===== config.mk =====
export PLATFORM = ihp-sg13g2
export DESIGN_NAME = core_run_ctrl_flat
export DESIGN_NICKNAME = d
export VERILOG_FILES = /design/src/rtl/core_run_ctrl_if.sv /design/src/rtl/core_run_ctrl.sv /design/src/flat_wrapper.sv
export SDC_FILE = /design/constraint.sdc
export NUM_CORES = 1
export LEC_CHECK = 0
export ABC_AREA = 1
export BUFFER_PORTS_ARGS = -buffer_cell sg13g2_buf_4
export CAP_MARGIN = 20
export CELL_PAD_IN_SITES_DETAIL_PLACEMENT = 2
export CELL_PAD_IN_SITES_GLOBAL_PLACEMENT = 2
export CORE_MARGIN = 25
export CORE_UTILIZATION = 26
export DETAILED_ROUTE_END_ITERATION = 12
export GPL_TIMING_DRIVEN = 1
export PLACE_DENSITY_LB_ADDON = 0.15
export SYNTH_ARGS = -nofsm -noshare
export SYNTH_HDL_FRONTEND = slang
export SYNTH_SLANG_ARGS = --single-unit

===== constraint.sdc =====
create_clock -name clk -period 1.1 [get_ports clk]
set_clock_uncertainty 0.1 [all_clocks]
set_input_delay 0.11 -clock clk [delete_from_list [all_inputs] [get_ports clk]]
set_output_delay 0.11 -clock clk [all_outputs]
set_load 0.01 [all_outputs]

===== src/rtl/core_run_ctrl_if.sv =====
`default_nettype none
// ============================================================================
// core_run_ctrl_if : command, load-stream and core-control bundle
// Rev 1.0
// ============================================================================
interface core_run_ctrl_if #(
    parameter int INST_W = 8,
    parameter int ADDR_W = 4,
    parameter int CNT_W  = 8
);
    logic              cmd_valid;
    logic [1:0]        cmd;
    logic              cmd_ready;
    logic              data_valid;
    logic [INST_W-1:0] data_in;
    logic              data_ready;
    logic              core_done;
    logic              imem_we;
    logic [ADDR_W-1:0] imem_waddr;
    logic [INST_W-1:0] imem_wdata;
    logic              core_en;
    logic              core_rst;
    logic              load_done;
    logic [2:0]        state_out;
    logic [CNT_W-1:0]  exec_cnt;

    modport master (
        output cmd_valid, cmd, data_valid, data_in, core_done,
        input  cmd_ready, data_ready, imem_we, imem_waddr, imem_wdata,
               core_en, core_rst, load_done, state_out, exec_cnt
    );

    modport slave (
        input  cmd_valid, cmd, data_valid, data_in, core_done,
        output cmd_ready, data_ready, imem_we, imem_waddr, imem_wdata,
               core_en, core_rst, load_done, state_out, exec_cnt
    );
endinterface
`default_nettype wire


===== src/rtl/core_run_ctrl.sv =====
`default_nettype none
// ============================================================================
// core_run_ctrl : program loader and RUN/STEP/HALT sequencer for the core
// Rev 1.0
// ============================================================================
module core_run_ctrl #(
    parameter int IMEM_SZ = 16,
    parameter int INST_W  = 8,
    parameter int ADDR_W  = 4,
    parameter int CNT_W   = 8
) (
    input  wire logic      clk,
    input  wire logic      rst,
    core_run_ctrl_if.slave bus
);
    typedef enum logic [2:0] {
        IDLE = 3'd0,
        LOAD = 3'd1,
        RUN  = 3'd2,
        STEP = 3'd3,
        DONE = 3'd4
    } state_t;

    localparam logic [1:0]        C_CMD_LOAD  = 2'b00;
    localparam logic [1:0]        C_CMD_RUN   = 2'b01;
    localparam logic [1:0]        C_CMD_STEP  = 2'b10;
    localparam logic [1:0]        C_CMD_HALT  = 2'b11;
    localparam logic [ADDR_W-1:0] C_LAST_ADDR = ADDR_W'(IMEM_SZ - 1);
    localparam logic [CNT_W-1:0]  C_CNT_MAX   = '1;

    state_t            r_state;
    state_t            w_state_nxt;
    logic [ADDR_W-1:0] r_addr;
    logic [CNT_W-1:0]  r_exec_cnt;
    logic              r_core_en;
    logic              r_core_rst;
    logic              r_load_done;

    logic              w_load;
    logic              w_run;
    logic              w_step;
    logic              w_halt;
    logic              w_beat;
    logic              w_last_beat;
    logic              w_enter_load;
    logic [INST_W-1:0] w_wdata;

    // cmd_ready is tied high, so every strobe is an accepted command
    assign w_load = bus.cmd_valid && (bus.cmd == C_CMD_LOAD);
    assign w_run  = bus.cmd_valid && (bus.cmd == C_CMD_RUN);
    assign w_step = bus.cmd_valid && (bus.cmd == C_CMD_STEP);
    assign w_halt = bus.cmd_valid && (bus.cmd == C_CMD_HALT);

    assign w_beat       = (r_state == LOAD) && bus.data_valid;
    assign w_last_beat  = w_beat && (r_addr == C_LAST_ADDR);
    assign w_enter_load = (r_state != LOAD) && (w_state_nxt == LOAD);
    assign w_wdata      = bus.data_in;

    always_comb begin
        w_state_nxt = r_state;
        case (r_state)
            IDLE: begin
                if (w_load)      w_state_nxt = LOAD;
                else if (w_run)  w_state_nxt = bus.core_done ? DONE : RUN;
                else if (w_step) w_state_nxt = bus.core_done ? DONE : STEP;
            end
            // A final beat wins over a simultaneous HALT so the load completes
            LOAD: begin
                if (w_last_beat || w_halt) w_state_nxt = IDLE;
            end
            RUN: begin
                if (bus.core_done) w_state_nxt = DONE;
                else if (w_halt)   w_state_nxt = IDLE;
            end
            STEP: w_state_nxt = bus.core_done ? DONE : IDLE;
            DONE: begin
                if (w_load)      w_state_nxt = LOAD;
                else if (w_halt) w_state_nxt = IDLE;
            end
            default: w_state_nxt = IDLE;
        endcase
    end

    always_ff @(posedge clk) begin
        if (rst) begin
            r_state     <= IDLE;
            r_addr      <= '0;
            r_exec_cnt  <= '0;
            r_core_en   <= 1'b0;
            r_core_rst  <= 1'b0;
            r_load_done <= 1'b0;
        end else begin
            r_state     <= w_state_nxt;
            r_core_en   <= (w_state_nxt == RUN) || (w_state_nxt == STEP);
            r_core_rst  <= w_last_beat;
            r_load_done <= w_last_beat;

            if (w_enter_load)
                r_addr <= '0;
            else if (w_beat)
                r_addr <= r_addr + ADDR_W'(1);

            if (w_last_beat)
                r_exec_cnt <= '0;
            else if (r_core_en && (r_exec_cnt != C_CNT_MAX))
                r_exec_cnt <= r_exec_cnt + CNT_W'(1);
        end
    end

    assign bus.cmd_ready  = 1'b1;
    assign bus.data_ready = (r_state == LOAD);
    assign bus.imem_we    = w_beat;
    assign bus.imem_waddr = r_addr;
    assign bus.imem_wdata = w_wdata;
    assign bus.core_en    = r_core_en;
    assign bus.core_rst   = r_core_rst;
    assign bus.load_done  = r_load_done;
    assign bus.state_out  = r_state;
    assign bus.exec_cnt   = r_exec_cnt;
endmodule
`default_nettype wire

===== src/flat_wrapper.sv =====
// flat-port wrapper written by rule: the top's interface ports become plain ports
module core_run_ctrl_flat 
#(
    parameter int IMEM_SZ = 16,
    parameter int INST_W  = 8,
    parameter int ADDR_W  = 4,
    parameter int CNT_W   = 8
)
  (clk, rst, bus_cmd_valid, bus_cmd, bus_data_valid, bus_data_in, bus_core_done, bus_cmd_ready, bus_data_ready, bus_imem_we, bus_imem_waddr, bus_imem_wdata, bus_core_en, bus_core_rst, bus_load_done, bus_state_out, bus_exec_cnt);
  core_run_ctrl_if #(.INST_W(INST_W), .ADDR_W(ADDR_W), .CNT_W(CNT_W)) bus_i ();
  input  wire logic clk;
  input  wire logic rst;
  input wire logic [$bits(bus_i.cmd_valid)-1:0] bus_cmd_valid;
  input wire logic [$bits(bus_i.cmd)-1:0] bus_cmd;
  input wire logic [$bits(bus_i.data_valid)-1:0] bus_data_valid;
  input wire logic [$bits(bus_i.data_in)-1:0] bus_data_in;
  input wire logic [$bits(bus_i.core_done)-1:0] bus_core_done;
  output wire logic [$bits(bus_i.cmd_ready)-1:0] bus_cmd_ready;
  output wire logic [$bits(bus_i.data_ready)-1:0] bus_data_ready;
  output wire logic [$bits(bus_i.imem_we)-1:0] bus_imem_we;
  output wire logic [$bits(bus_i.imem_waddr)-1:0] bus_imem_waddr;
  output wire logic [$bits(bus_i.imem_wdata)-1:0] bus_imem_wdata;
  output wire logic [$bits(bus_i.core_en)-1:0] bus_core_en;
  output wire logic [$bits(bus_i.core_rst)-1:0] bus_core_rst;
  output wire logic [$bits(bus_i.load_done)-1:0] bus_load_done;
  output wire logic [$bits(bus_i.state_out)-1:0] bus_state_out;
  output wire logic [$bits(bus_i.exec_cnt)-1:0] bus_exec_cnt;
  assign bus_i.cmd_valid = bus_cmd_valid;
  assign bus_i.cmd = bus_cmd;
  assign bus_i.data_valid = bus_data_valid;
  assign bus_i.data_in = bus_data_in;
  assign bus_i.core_done = bus_core_done;
  assign bus_cmd_ready = bus_i.cmd_ready;
  assign bus_data_ready = bus_i.data_ready;
  assign bus_imem_we = bus_i.imem_we;
  assign bus_imem_waddr = bus_i.imem_waddr;
  assign bus_imem_wdata = bus_i.imem_wdata;
  assign bus_core_en = bus_i.core_en;
  assign bus_core_rst = bus_i.core_rst;
  assign bus_load_done = bus_i.load_done;
  assign bus_state_out = bus_i.state_out;
  assign bus_exec_cnt = bus_i.exec_cnt;
  core_run_ctrl #(.IMEM_SZ(IMEM_SZ), .INST_W(INST_W), .ADDR_W(ADDR_W), .CNT_W(CNT_W)) u_core (.clk(clk), .rst(rst), .bus(bus_i));
endmodule

-- Word level (Yosys, flattened, before mapping)
Index checks and enable logic that the tools add are counted.
Widths: inputs -> output; s select.
- reduce and logical (&&, ||, !) cells: 14
- add/sub/neg operators: 2
- eq/ne operators: 13
- mux-type cells: 11
- operators by type and width (kind ; count):
    $mux 3 ; 10
    $pmux 3 s5 ; 1
    $eq 3x2->1 const B ; 4
    $add 8x1->8 const B ; 1
    $logic_and 1x1->1 ; 8
    $ne 8x8->1 const B ; 1
    $eq 3x1->1 const B ; 2
    $add 4x1->4 const B ; 1
    $eq 2x2->1 const B ; 2
    $eq 4x4->1 const B ; 1
    $reduce_or 2->1 ; 2
    $eq 3x3->1 const B ; 1
    $logic_not 3->1 ; 1
    $ne 3x1->1 const B ; 1
    $eq 2x1->1 const B ; 1
    $logic_not 2->1 ; 1
    $logic_or 1x1->1 ; 2
- bits of input ports: 15
- flip-flop bits (word level): 17
- logic and storage cells: 45
- output and inout bits: 29

-- Logic depth before layout (Yosys ltp)
Gate-level depths: netlist of the first run.
- depth after elaboration: 9
- depth in mapped cells: 10

-- Worst setup path after synthesis of the first run
No wires, ideal clock.
- kind: reg2reg
- start point: register u_core.r_state[0] (netlist: u_core.bus.state_out[0])
- end point: register u_core.r_addr[3] (netlist: u_core.bus.imem_waddr[3])
- required time: 884 ps
- slack: -17 ps
- library setup time: 116 ps
- data arrival time: 901 ps
- path buffers: 0
- cell stages (with the launch flop): 10
- cell sequence: dfrbpq_1 -> inv_4 -> nor3_2 -> inv_2 -> nor2b_2 -> nand2b_1 -> inv_1 -> a21oi_1 -> nor2_1 -> and2_1
- cells in the longest elaborated chain, start to end: 9
- elaborated cells on any way between the ends: 20
- ends and longest elaborated chain (element ; RTL line ; source):
    from (decl) ; core_run_ctrl.sv:31 ; state_t r_state;
    from (signal assigned) ; core_run_ctrl.sv:93 ; r_state <= w_state_nxt;
    $eq 3x1->1 * ; -- ;
    net bus_data_ready ; flat_wrapper.sv:19 ; output wire logic [$bits(bus_i.data_ready)-1:0] bus_data_ready;
    $logic_and 1x1->1 * ; core_run_ctrl.sv:54 ; assign w_beat = (r_state == LOAD) && bus.data_valid;
    net bus_imem_we ; flat_wrapper.sv:20 ; output wire logic [$bits(bus_i.imem_we)-1:0] bus_imem_we;
    $logic_and 1x1->1 ; core_run_ctrl.sv:55 ; assign w_last_beat = w_beat && (r_addr == C_LAST_ADDR);
    $logic_or 1x1->1 ; core_run_ctrl.sv:69 ; if (w_last_beat || w_halt) w_state_nxt = IDLE;
    $mux 3 ; core_run_ctrl.sv:69 ;
    $pmux 3 s5 ; core_run_ctrl.sv:61 ; case (r_state)
    $eq 3x1->1 ; core_run_ctrl.sv:56 ; assign w_enter_load = (r_state != LOAD) && (w_state_nxt == LOAD);
    $logic_and 1x1->1 ; core_run_ctrl.sv:56 ;
    $reduce_or 2->1 (no line) ; -- ;
    to (signal assigned) ; core_run_ctrl.sv:101 ; r_addr <= r_addr + ADDR_W'(1);
    to (decl) ; core_run_ctrl.sv:33 ; logic [ADDR_W-1:0] r_addr;
Mark *: on every way through the listed nets, which the timed path passes. The rest lies on a longest branch.
A chain may end at the register's enable or synchronous reset.

-- Worst setup path after layout of the first run
- start point: register u_core.r_exec_cnt[0] (netlist: u_core.bus.exec_cnt[0])
- end point: register u_core.r_exec_cnt[5] (netlist: u_core.bus.exec_cnt[5])
- cells in the longest elaborated chain, start to end: 2
- elaborated cells on any way between the ends: 3
- ends and longest elaborated chain (element ; RTL line ; source):
    from (decl) ; core_run_ctrl.sv:34 ; logic [CNT_W-1:0] r_exec_cnt;
    from (signal assigned) ; core_run_ctrl.sv:106 ; r_exec_cnt <= r_exec_cnt + CNT_W'(1);
    parallel branches: the longest is 2 deep, another holds $add 8x1->8 ; -- ;
Several ways; the timed one is not identified.

==> metrics.txt, run 1 <==
R2R Setup Slk=0.004 ns; TritonCTS clock tree=done; Critical Path Sink Type=flip-flop; r2r startpoint=u_core.bus.exec_cnt[0]; unrepaired setup endpoints after global routing=yes; Area growth, synth to finish=45.4%; Req. time, crit path=1.07 ns; Antenna Nets Post-Route=0; Seq/Total Area, Yosys=0.433; PwrDens=532 nW/um2; Initial Util=0.276; simple-gate area share of the yosys netlist=0.366; Core Footprint=6550 um2; clock sinks=16; register area=793 um2; WL final=4.82 mm; Period Utilization, post-route=0.996; gpl congestion=0.484; Max Cap Violations=0; Avg Cell Area, Syn=13.2 um2; Crit Path Category=flip-flop to flip-flop; die area=17800 um2; Hold Path Depth=3; Syn Inst Count=137; Worst VDD drop=3.46 mV; Overall Global Routing Usage=0.0389; Ys Warns=1; Fill cells=471; CP Buf/Inv Count=5; Cell Rows=21; share of layout cells above drive strength 1=0.304; Hold Path Origin=bus_core_done; Design Area, Final=2630 um2; Fin. Hold Viols=0; DP HPWL=3.90 mm; initial antenna violation count=0; Vias=990; Hold Crit Class=input pin to flip-flop; max-fanout violation count=0; Worst-path clk slew=0.04 ns; library cells used by synthesis=23; fraction of the mapped netlist area in compound gates=0.0551; R2R cell count=10; setup TNS=0 ns; worst skew pair latency=0.19 ns; vias per cell=4.78; Worst slew margin=0.943; CP max stage delay=0.19 ns; WP data arrival=1.06 ns; Final Max Tran Viols=0; Die H=133 um; Final Setup Violations=0; Multi-input gate area=864 um2; I/O Pins=44; Pre-antenna DRT Iters=2; DP Area=2360 um2; reg-to-reg endpoint=u_core.bus.exec_cnt[5]; Num CTS Buffers=5; critical-path cell with the highest stage delay=dfrbpq_2; CP top delay family=simple AND/OR/NAND/NOR gates; largest net degree at the start of global routing=9; crit-path max FO=2; xor/xnor share of the synthesized area=0.0321; crit-path most repeated cell=buf_1; WL/cell=23.3 um; n_diodes=0; H-tree depth=2; tap cell count=0; multiplexer share of the synthesized area=0; status=completed; vias in the first global route=1117; Yosys reg bits=16; Die W=133 um; mapped cell area=1810 um2; top achievable clock speed=0.913 GHz; P_leak=252 nW; largest family of logic cells by synthesized area=simple AND/OR/NAND/NOR gates; Worst Hold End=u_core.bus.state_out[2]; Clock Tree Root=buf_4; port buffer count=26; worst-path cell chain=nand2_2, nor3_2, nand2_2, buf_1, buf_1, buf_1, buf_1, inv_1, a21oi_1, nor3_2; worst-margin pin slew=0.143 ns; Worst Setup Start Kind=flip-flop; Post-route DRC=0; NumNets Final=221; fin crit period=1.10 ns; initial drt markers=17; global-route wire length before repair=7.49 mm; total grt overflow=0; clk buf depth=2
## routing by layer
metal / routed length (um) / track usage
Metal2: 2790 / 0.0975
Metal3: 2030 / 0.0616
Metal4: 5 / 0.000520
Metal5: 0 / 0
## Yosys cell counts
library cell / n / area (um2)
dfrbpq_1: 16 / 784
nor2b_2: 2 / 25.4
nand2_2: 5 / 54.4
nor2_1: 14 / 102
and2_1: 1 / 9.07
xnor2_1: 2 / 29.0
tiehi: 1 / 7.26
nand2b_1: 3 / 27.2
inv_2: 1 / 7.26
o21ai_1: 1 / 9.07
nand3_1: 11 / 99.8
nand4_1: 3 / 32.7
xor2_1: 2 / 29.0
nor2b_1: 8 / 72.6
nor3_2: 3 / 49.0
nand2_1: 22 / 160
inv_1: 15 / 81.6
inv_4: 2 / 21.8
nor3_1: 2 / 18.1
a21oi_1: 10 / 90.7
buf_2: 1 / 9.07
and3_1: 1 / 12.7
buf_1: 11 / 79.8
## through the flow
stage	cells	setup slack [ns]	hold WS (ns)	util	power, mW
5_1_grt	207	-0.114	0.0246	0.402	1.47
3_3_place_gp	186	0.00176	0.120	0.359	1.03
3_5_place_dp	186	-0.0295	0.120	0.359	1.03
4_1_cts	202	-0.0264	0.0321	0.391	1.40
6_report	207	0.00420	0.0331	0.402	1.40
2_1_floorplan	153	0.00123	0.0627	-	0.944
## worst max path at each step
stage,startpoint,endpoint,slack (ns),cells past startpoint
final,u_core.bus.exec_cnt[0],u_core.bus.exec_cnt[5],0.004,10
after global routing,u_core.bus.exec_cnt[0],u_core.bus.exec_cnt[2],-0.11,8
after CTS,u_core.bus.exec_cnt[1],u_core.bus.exec_cnt[4],-0.03,8
after detailed placement,u_core.bus.exec_cnt[1],u_core.bus.exec_cnt[4],-0.03,8
after floorplan,u_core.bus.state_out[0],u_core.bus.imem_waddr[3],0.001,9
after global placement,u_core.bus.exec_cnt[3],u_core.bus.exec_cnt[2],0.002,8
## repair_timing
action / CTS / global route
pin swaps: 4 / 5
setup endpoints to repair: 9 / 14
hold buffers: 1 / 0
gates resized for setup: 13 / 7
endpoints found under the hold margin: 4 / 0
setup buffers: 7 / 5
## placed cells by master (no fill, tap or decap)
cell,Yosys,layout
a21oi_1,10,8
a21oi_2,0,2
and2_1,1,1
and3_1,1,1
buf_1,11,31
buf_2,1,2
buf_4,0,30
buf_8,0,2
dfrbpq_1,16,11
dfrbpq_2,0,5
dlygate4sd3_1,0,1
inv_1,15,15
inv_2,1,1
inv_4,2,2
nand2_1,22,17
nand2_2,5,10
nand2b_1,3,3
nand3_1,11,11
nand4_1,3,3
nor2_1,14,11
nor2_2,0,3
nor2b_1,8,7
nor2b_2,2,3
nor3_1,2,2
nor3_2,3,3
o21ai_1,1,1
tiehi,1,17
xnor2_1,2,2
xor2_1,2,2
## area by class of cell
type                            instances  area share
Tie cell                               17      0.0469
Multi-Input combinational cell         90       0.328
Sequential cell                        16       0.301
Timing Repair Buffer                   58       0.246
Clock buffer                            8      0.0358
Inverter                               18      0.0420
## state kept, by name, indices dropped and copies added, names as in the netlist
signal	cells
u_core.bus.imem_waddr	4
u_core.bus.core_rst	1
u_core.bus.exec_cnt	8
u_core.bus.state_out	3
## report_power, final
| part | switching [mW] | internal [mW] |
|---|---|---|
| Clock | 0.155 | 0.197 |
| Sequential | 0.0119 | 0.814 |
| Combinational | 0.117 | 0.105 |
## worst reg2reg max path, stage delays in order (launching register included)
cell      delay (ns)
dfrbpq_2        0.19
nand2_2         0.06
nor3_2          0.10
nand2_2         0.08
buf_1           0.08
buf_1           0.06
buf_1           0.06
buf_1           0.06
inv_1           0.03
a21oi_1         0.07
nor3_2          0.09
## cell families after synthesis
logic type / after synthesis
simple gates: 75
xor+xnor: 4
buf+inv: 30
flops: 16
other cells: 1
compound gates: 11
(Power assumes the default switching activity.)
==> run 2: changes to the inputs <==
--- a/config.mk
+++ b/config.mk
@@ -15,6 +15,7 @@
 export DETAILED_ROUTE_END_ITERATION = 12
 export GPL_TIMING_DRIVEN = 1
 export PLACE_DENSITY_LB_ADDON = 0.15
+export RECOVER_POWER = 50
 export SYNTH_ARGS = -nofsm -noshare
 export SYNTH_HDL_FRONTEND = slang
 export SYNTH_SLANG_ARGS = --single-unit
==> run 2 against run 1 <==
Hold slack about the same; die area unchanged; maximum frequency about the same; highest routed layer unchanged; critical path depth unchanged.
==> metrics.txt, run 2 (same netlist as run 1, synthesis figures left out) <==
Multi-input gate area=864 um2 (unchanged); die area=17800 um2 (unchanged); Die H=133 um (unchanged); WL final=4.83 mm (+0.10%); Worst VDD drop=3.46 mV (about the same); Req. time, crit path=1.07 ns (about the same); crit-path max FO=2 (unchanged); Vias=985 (-0.51%); Overall Global Routing Usage=0.0389 (unchanged); Pre-antenna DRT Iters=2 (unchanged); n_diodes=0 (unchanged); tap cell count=0 (unchanged); R2R Setup Slk=0.004 ns (about the same); Critical Path Sink Type=flip-flop; CP max stage delay=0.19 ns (about the same); initial antenna violation count=0 (unchanged); Core Footprint=6550 um2 (unchanged); status=completed; setup TNS=0 ns (unchanged); total grt overflow=0 (unchanged); port buffer count=26 (unchanged); TritonCTS clock tree=done; fin crit period=1.10 ns (+0.000695 ns); worst-margin pin slew=0.145 ns (+0.00235 ns); post-route setup slack=0.00350 ns (-0.000695 ns); Worst slew margin=0.942 (about the same); Worst-path clk slew=0.04 ns (about the same); worst skew pair latency=0.19 ns (about the same); gpl congestion=0.484 (unchanged); P_leak=252 nW (about the same); WP data arrival=1.06 ns (about the same); Final Max Tran Viols=0 (unchanged); clk buf depth=2 (unchanged); I/O Pins=44 (unchanged); Max Cap Violations=0 (unchanged); placed cell count=186 (unchanged); worst-path cell chain=nand2_2, nor3_2, nand2_2, buf_1, buf_1, buf_1, buf_1, inv_1, a21oi_1, nor3_2; Period Utilization, post-route=0.997 (about the same); Clock Tree Root=buf_4; max reg flops=8 (unchanged); Fin. Hold Viols=0 (unchanged); reg-to-reg endpoint=u_core.bus.exec_cnt[5]; Final Setup Violations=0 (unchanged); Area growth, synth to finish=43.8%; H-tree depth=2 (unchanged); most frequent cells in the layout=buf_1 (35), buf_4 (24), nand2_1 (17), tiehi (17), inv_1 (15); max-fanout violation count=0 (unchanged); Initial Util=0.276 (unchanged); NumNets Final=221 (unchanged); Antenna Nets Post-Route=0 (unchanged); share of layout cells above drive strength 1=0.275 (-0.0290); crit path from=u_core.bus.exec_cnt[0]; CP Capture Point=u_core.bus.exec_cnt[5]; worst hold slack=0.0331 ns (-0.0000309 ns); PwrDens=538 nW/um2 (+1.1%); r2r startpoint=u_core.bus.exec_cnt[0]; Worst Setup Start Kind=flip-flop; Post-route DRC=0 (unchanged); Core Util, Final=0.397 (-0.00443); Fill cells=474 (+0.64%); WL/cell=23.3 um (+0.10%); top achievable clock speed=0.912 GHz (about the same); commonest non-fill, non-tap cell in the layout=buf_1; vias in the first global route=1117 (unchanged); critical-path cell with the highest stage delay=dfrbpq_2; Cell Rows=21 (unchanged); Post-Layout Cell Count=207 (unchanged); register area=793 um2 (unchanged); crit-path most repeated cell=buf_1; Hold Crit Class=input pin to flip-flop; global-route wire length before repair=7.49 mm (unchanged); Die W=133 um (unchanged); Num CTS Buffers=5 (unchanged); unrepaired setup endpoints after global routing=yes; clock sinks=16 (unchanged); dpl ws=-0.0295 ns (unchanged); R2R cell count=10 (unchanged); DP HPWL=3.90 mm (unchanged); largest net degree at the start of global routing=9 (unchanged); Crit Path Category=flip-flop to flip-flop; vias per cell=4.76 (-0.51%); initial drt markers=18 (+1)
[run 2: worst min path at each step]
stage                         from                       to  slack, ns  cells past startpoint
global route         bus_core_done  u_core.bus.state_out[2]       0.02                      3
floorplan                      rst  u_core.bus.state_out[2]       0.06                      1
global placement    bus_data_in[2]        bus_imem_wdata[2]       0.12                      0
finish               bus_core_done  u_core.bus.state_out[2]       0.03                      3
detailed placement  bus_data_in[2]        bus_imem_wdata[2]       0.12                      0
CTS                  bus_core_done  u_core.bus.state_out[2]       0.03                      3
[run 2: critical path: cells and delay by family, from the launching register on]
family | cells | cell delay, ns
AO/OA/AOI/OAI | 1 | 0.07
buffers and inverters | 5 | 0.29
flip-flops | 1 | 0.19
AND/OR/NAND/NOR | 4 | 0.33
[run 2: metrics by stage]
step,instance area [um2],power [mW]
6_report,2600,1.40
5_1_grt,2600,1.47
4_1_cts,2570,1.40
3_5_place_dp,2360,1.03
3_3_place_gp,2360,1.03
2_1_floorplan,1930,0.944
[run 2: per-layer routing]
layer	up-vias	routed length, um	global-route usage
Metal1	557	-	-
Metal2	424	2800	0.0975
Metal3	4	2030	0.0616
Metal4	0	5	0.000520
Metal5	-	0	0
[run 2: timing repair]
item,CTS,global route
gates resized for setup,13,7
setup buffers,7,5
endpoints found under the hold margin,4,0
pin swaps,4,5
endpoints found under the setup margin,9,14
hold buffers,1,0
[run 2: power breakdown]
group	internal (mW)	total (mW)	switching (mW)
clock network	0.197	0.353	0.155
logic	0.105	0.222	0.117
registers	0.814	0.826	0.0119
[run 2: area by class of cell]
| cell class | count | share of cell area |
|---|---|---|
| flip-flops and latches | 16 | 0.305 |
| inverters | 18 | 0.0425 |
| multi-input cells | 90 | 0.332 |
| clock buffers | 8 | 0.0362 |
| tie cells | 17 | 0.0474 |
| repair buffers | 58 | 0.238 |
==> run 3: changes to the inputs <==
--- a/config.mk
+++ b/config.mk
@@ -7,9 +7,9 @@
 export LEC_CHECK = 0
 export ABC_AREA = 1
 export BUFFER_PORTS_ARGS = -buffer_cell sg13g2_buf_4
-export CAP_MARGIN = 20
 export CELL_PAD_IN_SITES_DETAIL_PLACEMENT = 2
 export CELL_PAD_IN_SITES_GLOBAL_PLACEMENT = 2
+export CORE_ASPECT_RATIO = 1.2
 export CORE_MARGIN = 25
 export CORE_UTILIZATION = 26
 export DETAILED_ROUTE_END_ITERATION = 12
==> run 3 against run 2 <==
Maximum frequency grew 1.8%; register-to-register slack gained 0.02 ns; largest cell class unchanged; sequential share of layout area shrank 0.74 points; clock power is essentially flat; first-iteration DRC count grew to 2.6 times the previous value; total power grew 2.0%; final cell count grew 5.3%; design area grew 2.7%.
==> metrics.txt, run 3 (same netlist as run 1, synthesis figures left out) <==
Crit Path Category=flip-flop to flip-flop; I/O Pins=44 (unchanged); Comb power frac=0.174 (+0.016); crit-path max FO=2 (unchanged); crit path from=u_core.bus.exec_cnt[1]; most frequent cells in the layout=buf_1 (48), buf_4 (23), tiehi (17); Max Cap Violations=0 (unchanged); P_leak=243 nW (-3.7%); WL/cell=21.6 um (-7.5%); Antenna Nets Post-Route=0 (unchanged); worst skew pair latency=0.19 ns (about the same); Area growth, synth to finish=47.7%; Worst Setup Start Kind=flip-flop; unrepaired setup endpoints after global routing=yes; critical-path cell with the highest stage delay=dfrbpq_2; Num CTS Buffers=5 (unchanged); total grt overflow=0 (unchanged); Period Utilization, post-route=0.979 (-0.0173); dpl ws=-0.00857 ns (+0.0209 ns); DP Area=2380 um2 (+1.2%); vias in the first global route=1126 (+0.81%); global-route wire length before repair=7.29 mm (-2.6%); Flop pwr share=0.577 (-0.013); clock sinks=16 (unchanged); NumNets Final=232 (+5.0%); Core Footprint=6550 um2 (about the same); top achievable clock speed=0.928 GHz (+1.8%); CP Buf/Inv Count=5 (unchanged); fin crit period=1.08 ns (-0.0191 ns); R2R cell count=9 (-1); WP depth=9 (-1); Power, Total=1.43 mW (+2.0%); n_diodes=0 (unchanged); max reg flops=8 (unchanged); initial drt markers=46 (+28); die area=17800 um2 (+0.19%); Switching Share=0.209 (+0.00579); Req. time, crit path=1.07 ns (about the same); worst hold slack=0.0344 ns (+0.00125 ns); Pre-antenna DRT Iters=4 (+2); port buffer count=26 (unchanged); Vias=1014 (+2.9%); crit-path most repeated cell=buf_1; tap cell count=0 (unchanged); Initial Util=0.276 (about the same); H-tree depth=2 (unchanged); DP HPWL=3.66 mm (-6.1%); CP Capture Point=u_core.bus.exec_cnt[2]; vias per cell=4.65 (-2.3%); Psw=0.299 mW (+5.0%); largest net degree at the start of global routing=7 (-2); gpl congestion=0.502 (+3.7%); r2r startpoint=u_core.bus.exec_cnt[1]; Design Area, Final=2670 um2 (+2.7%); initial antenna violation count=0 (unchanged); Overall Global Routing Usage=0.0382 (-0.000696); clock network power share=0.249 (-0.003); Worst slew margin=0.938 (-0.00447); commonest non-fill, non-tap cell in the layout=buf_1; Die H=141 um (+6.0%); status=completed; WP data arrival=1.04 ns (-0.02 ns); PwrDens=535 nW/um2 (-0.66%); Die W=126 um (-5.5%); Fin. Hold Viols=0 (unchanged); Worst VDD drop=4.44 mV (+28%); setup TNS=0 ns (unchanged); CP top delay family=buffers and inverters; reg-to-reg endpoint=u_core.bus.exec_cnt[2]; post-route setup slack=0.0226 ns (+0.0191 ns); CP max stage delay=0.20 ns (about the same); Final Setup Violations=0 (unchanged); Clock Tree Root=buf_4; Int Pwr=1.13 mW (+1.3%); Critical Path Sink Type=flip-flop; Final Max Tran Viols=0 (unchanged); share of layout cells above drive strength 1=0.294 (+0.0182); Post-route DRC=0 (unchanged); max-fanout violation count=0 (unchanged); Hold Crit Class=input pin to flip-flop; R2R Setup Slk=0.02 ns (+0.02 ns); Cell Rows=23 (+9.5%); worst-margin pin slew=0.156 ns (+0.0112 ns); WL final=4.71 mm (-2.5%); Worst-path clk slew=0.04 ns (about the same); clk buf depth=2 (unchanged); TritonCTS clock tree=done; worst-path cell chain=nand2_2, buf_1, buf_1, buf_1, buf_1, buf_1, xnor2_1, nand3_1, a21oi_2
[run 3: cell count changes in the layout (fill, tap and decap cells not counted)]
| cell | change |
|---|---|
| nor2_1 | -3 |
| buf_1 | +13 |
| buf_8 | -1 |
| a21oi_1 | -1 |
| nor2_2 | +3 |
| nand2_1 | -2 |
| buf_4 | -1 |
| dfrbpq_2 | +1 |
| dfrbpq_1 | -1 |
| buf_2 | +2 |
| dlygate4sd2_1 | -2 |
| a21oi_2 | +1 |
| nand2_2 | +2 |
[run 3: through the flow]
stage,util,cells
after floorplan,-,153
after global placement,0.364,190
after detailed placement,0.364,190
after CTS,0.394,209
after global routing,0.408,218
final,0.408,218
[run 3: worst register-to-register path, stage delays in order, from the launching register on]
cell and delay, ns:
dfrbpq_2 0.20, nand2_2 0.06, buf_1 0.07, buf_1 0.06, buf_1 0.06, buf_1 0.06
buf_1 0.09, xnor2_1 0.08, nand3_1 0.11, a21oi_2 0.08
[run 3: power by group through the flow]
stage / clock network [mW] / logic [mW] / registers [mW]
2_1_floorplan: 0 / 0.106 / 0.838
3_3_place_gp: 0 / 0.203 / 0.832
3_5_place_dp: 0 / 0.209 / 0.832
4_1_cts: 0.371 / 0.217 / 0.823
5_1_grt: 0.400 / 0.279 / 0.825
6_report: 0.356 / 0.249 / 0.824
[run 3: final cells by class]
| type | instances | area [um2] |
|---|---|---|
| tie cells | 17 | 123 |
| inverters | 18 | 111 |
| flip-flops and latches | 16 | 795 |
| multi-input cells | 90 | 887 |
| repair buffers | 69 | 664 |
| clock buffers | 8 | 94.3 |
| fillers | 497 | 3880 |
[run 3: worst min-delay path by stage]
stage / from / to / cells past startpoint
after floorplan: rst / u_core.bus.state_out[2] / 1
after global placement: bus_data_in[1] / bus_imem_wdata[1] / 0
after detailed placement: bus_data_in[1] / bus_imem_wdata[1] / 0
after CTS: bus_core_done / u_core.bus.state_out[2] / 3
after global routing: bus_core_done / u_core.bus.state_out[2] / 3
final: bus_core_done / u_core.bus.state_out[2] / 3
[run 3: routing by layer]
| metal | vias up | global-route usage | share of wire | wire, um |
|---|---|---|---|---|
| Metal5 | - | 0 | 0 | 0 |
| Metal4 | 0 | 0.00105 | 0.015 | 70 |
| Metal3 | 12 | 0.0528 | 0.38 | 1790 |
| Metal2 | 426 | 0.105 | 0.60 | 2840 |
| Metal1 | 576 | - | - | - |
[run 3: timing repair]
action                                  CTS  global route
hold endpoints to repair                  4             0
pin swaps                                 4            15
endpoints found under the setup margin    4            15
hold buffers                              1             0
setup buffers                            10             9
resized for setup                         6            21
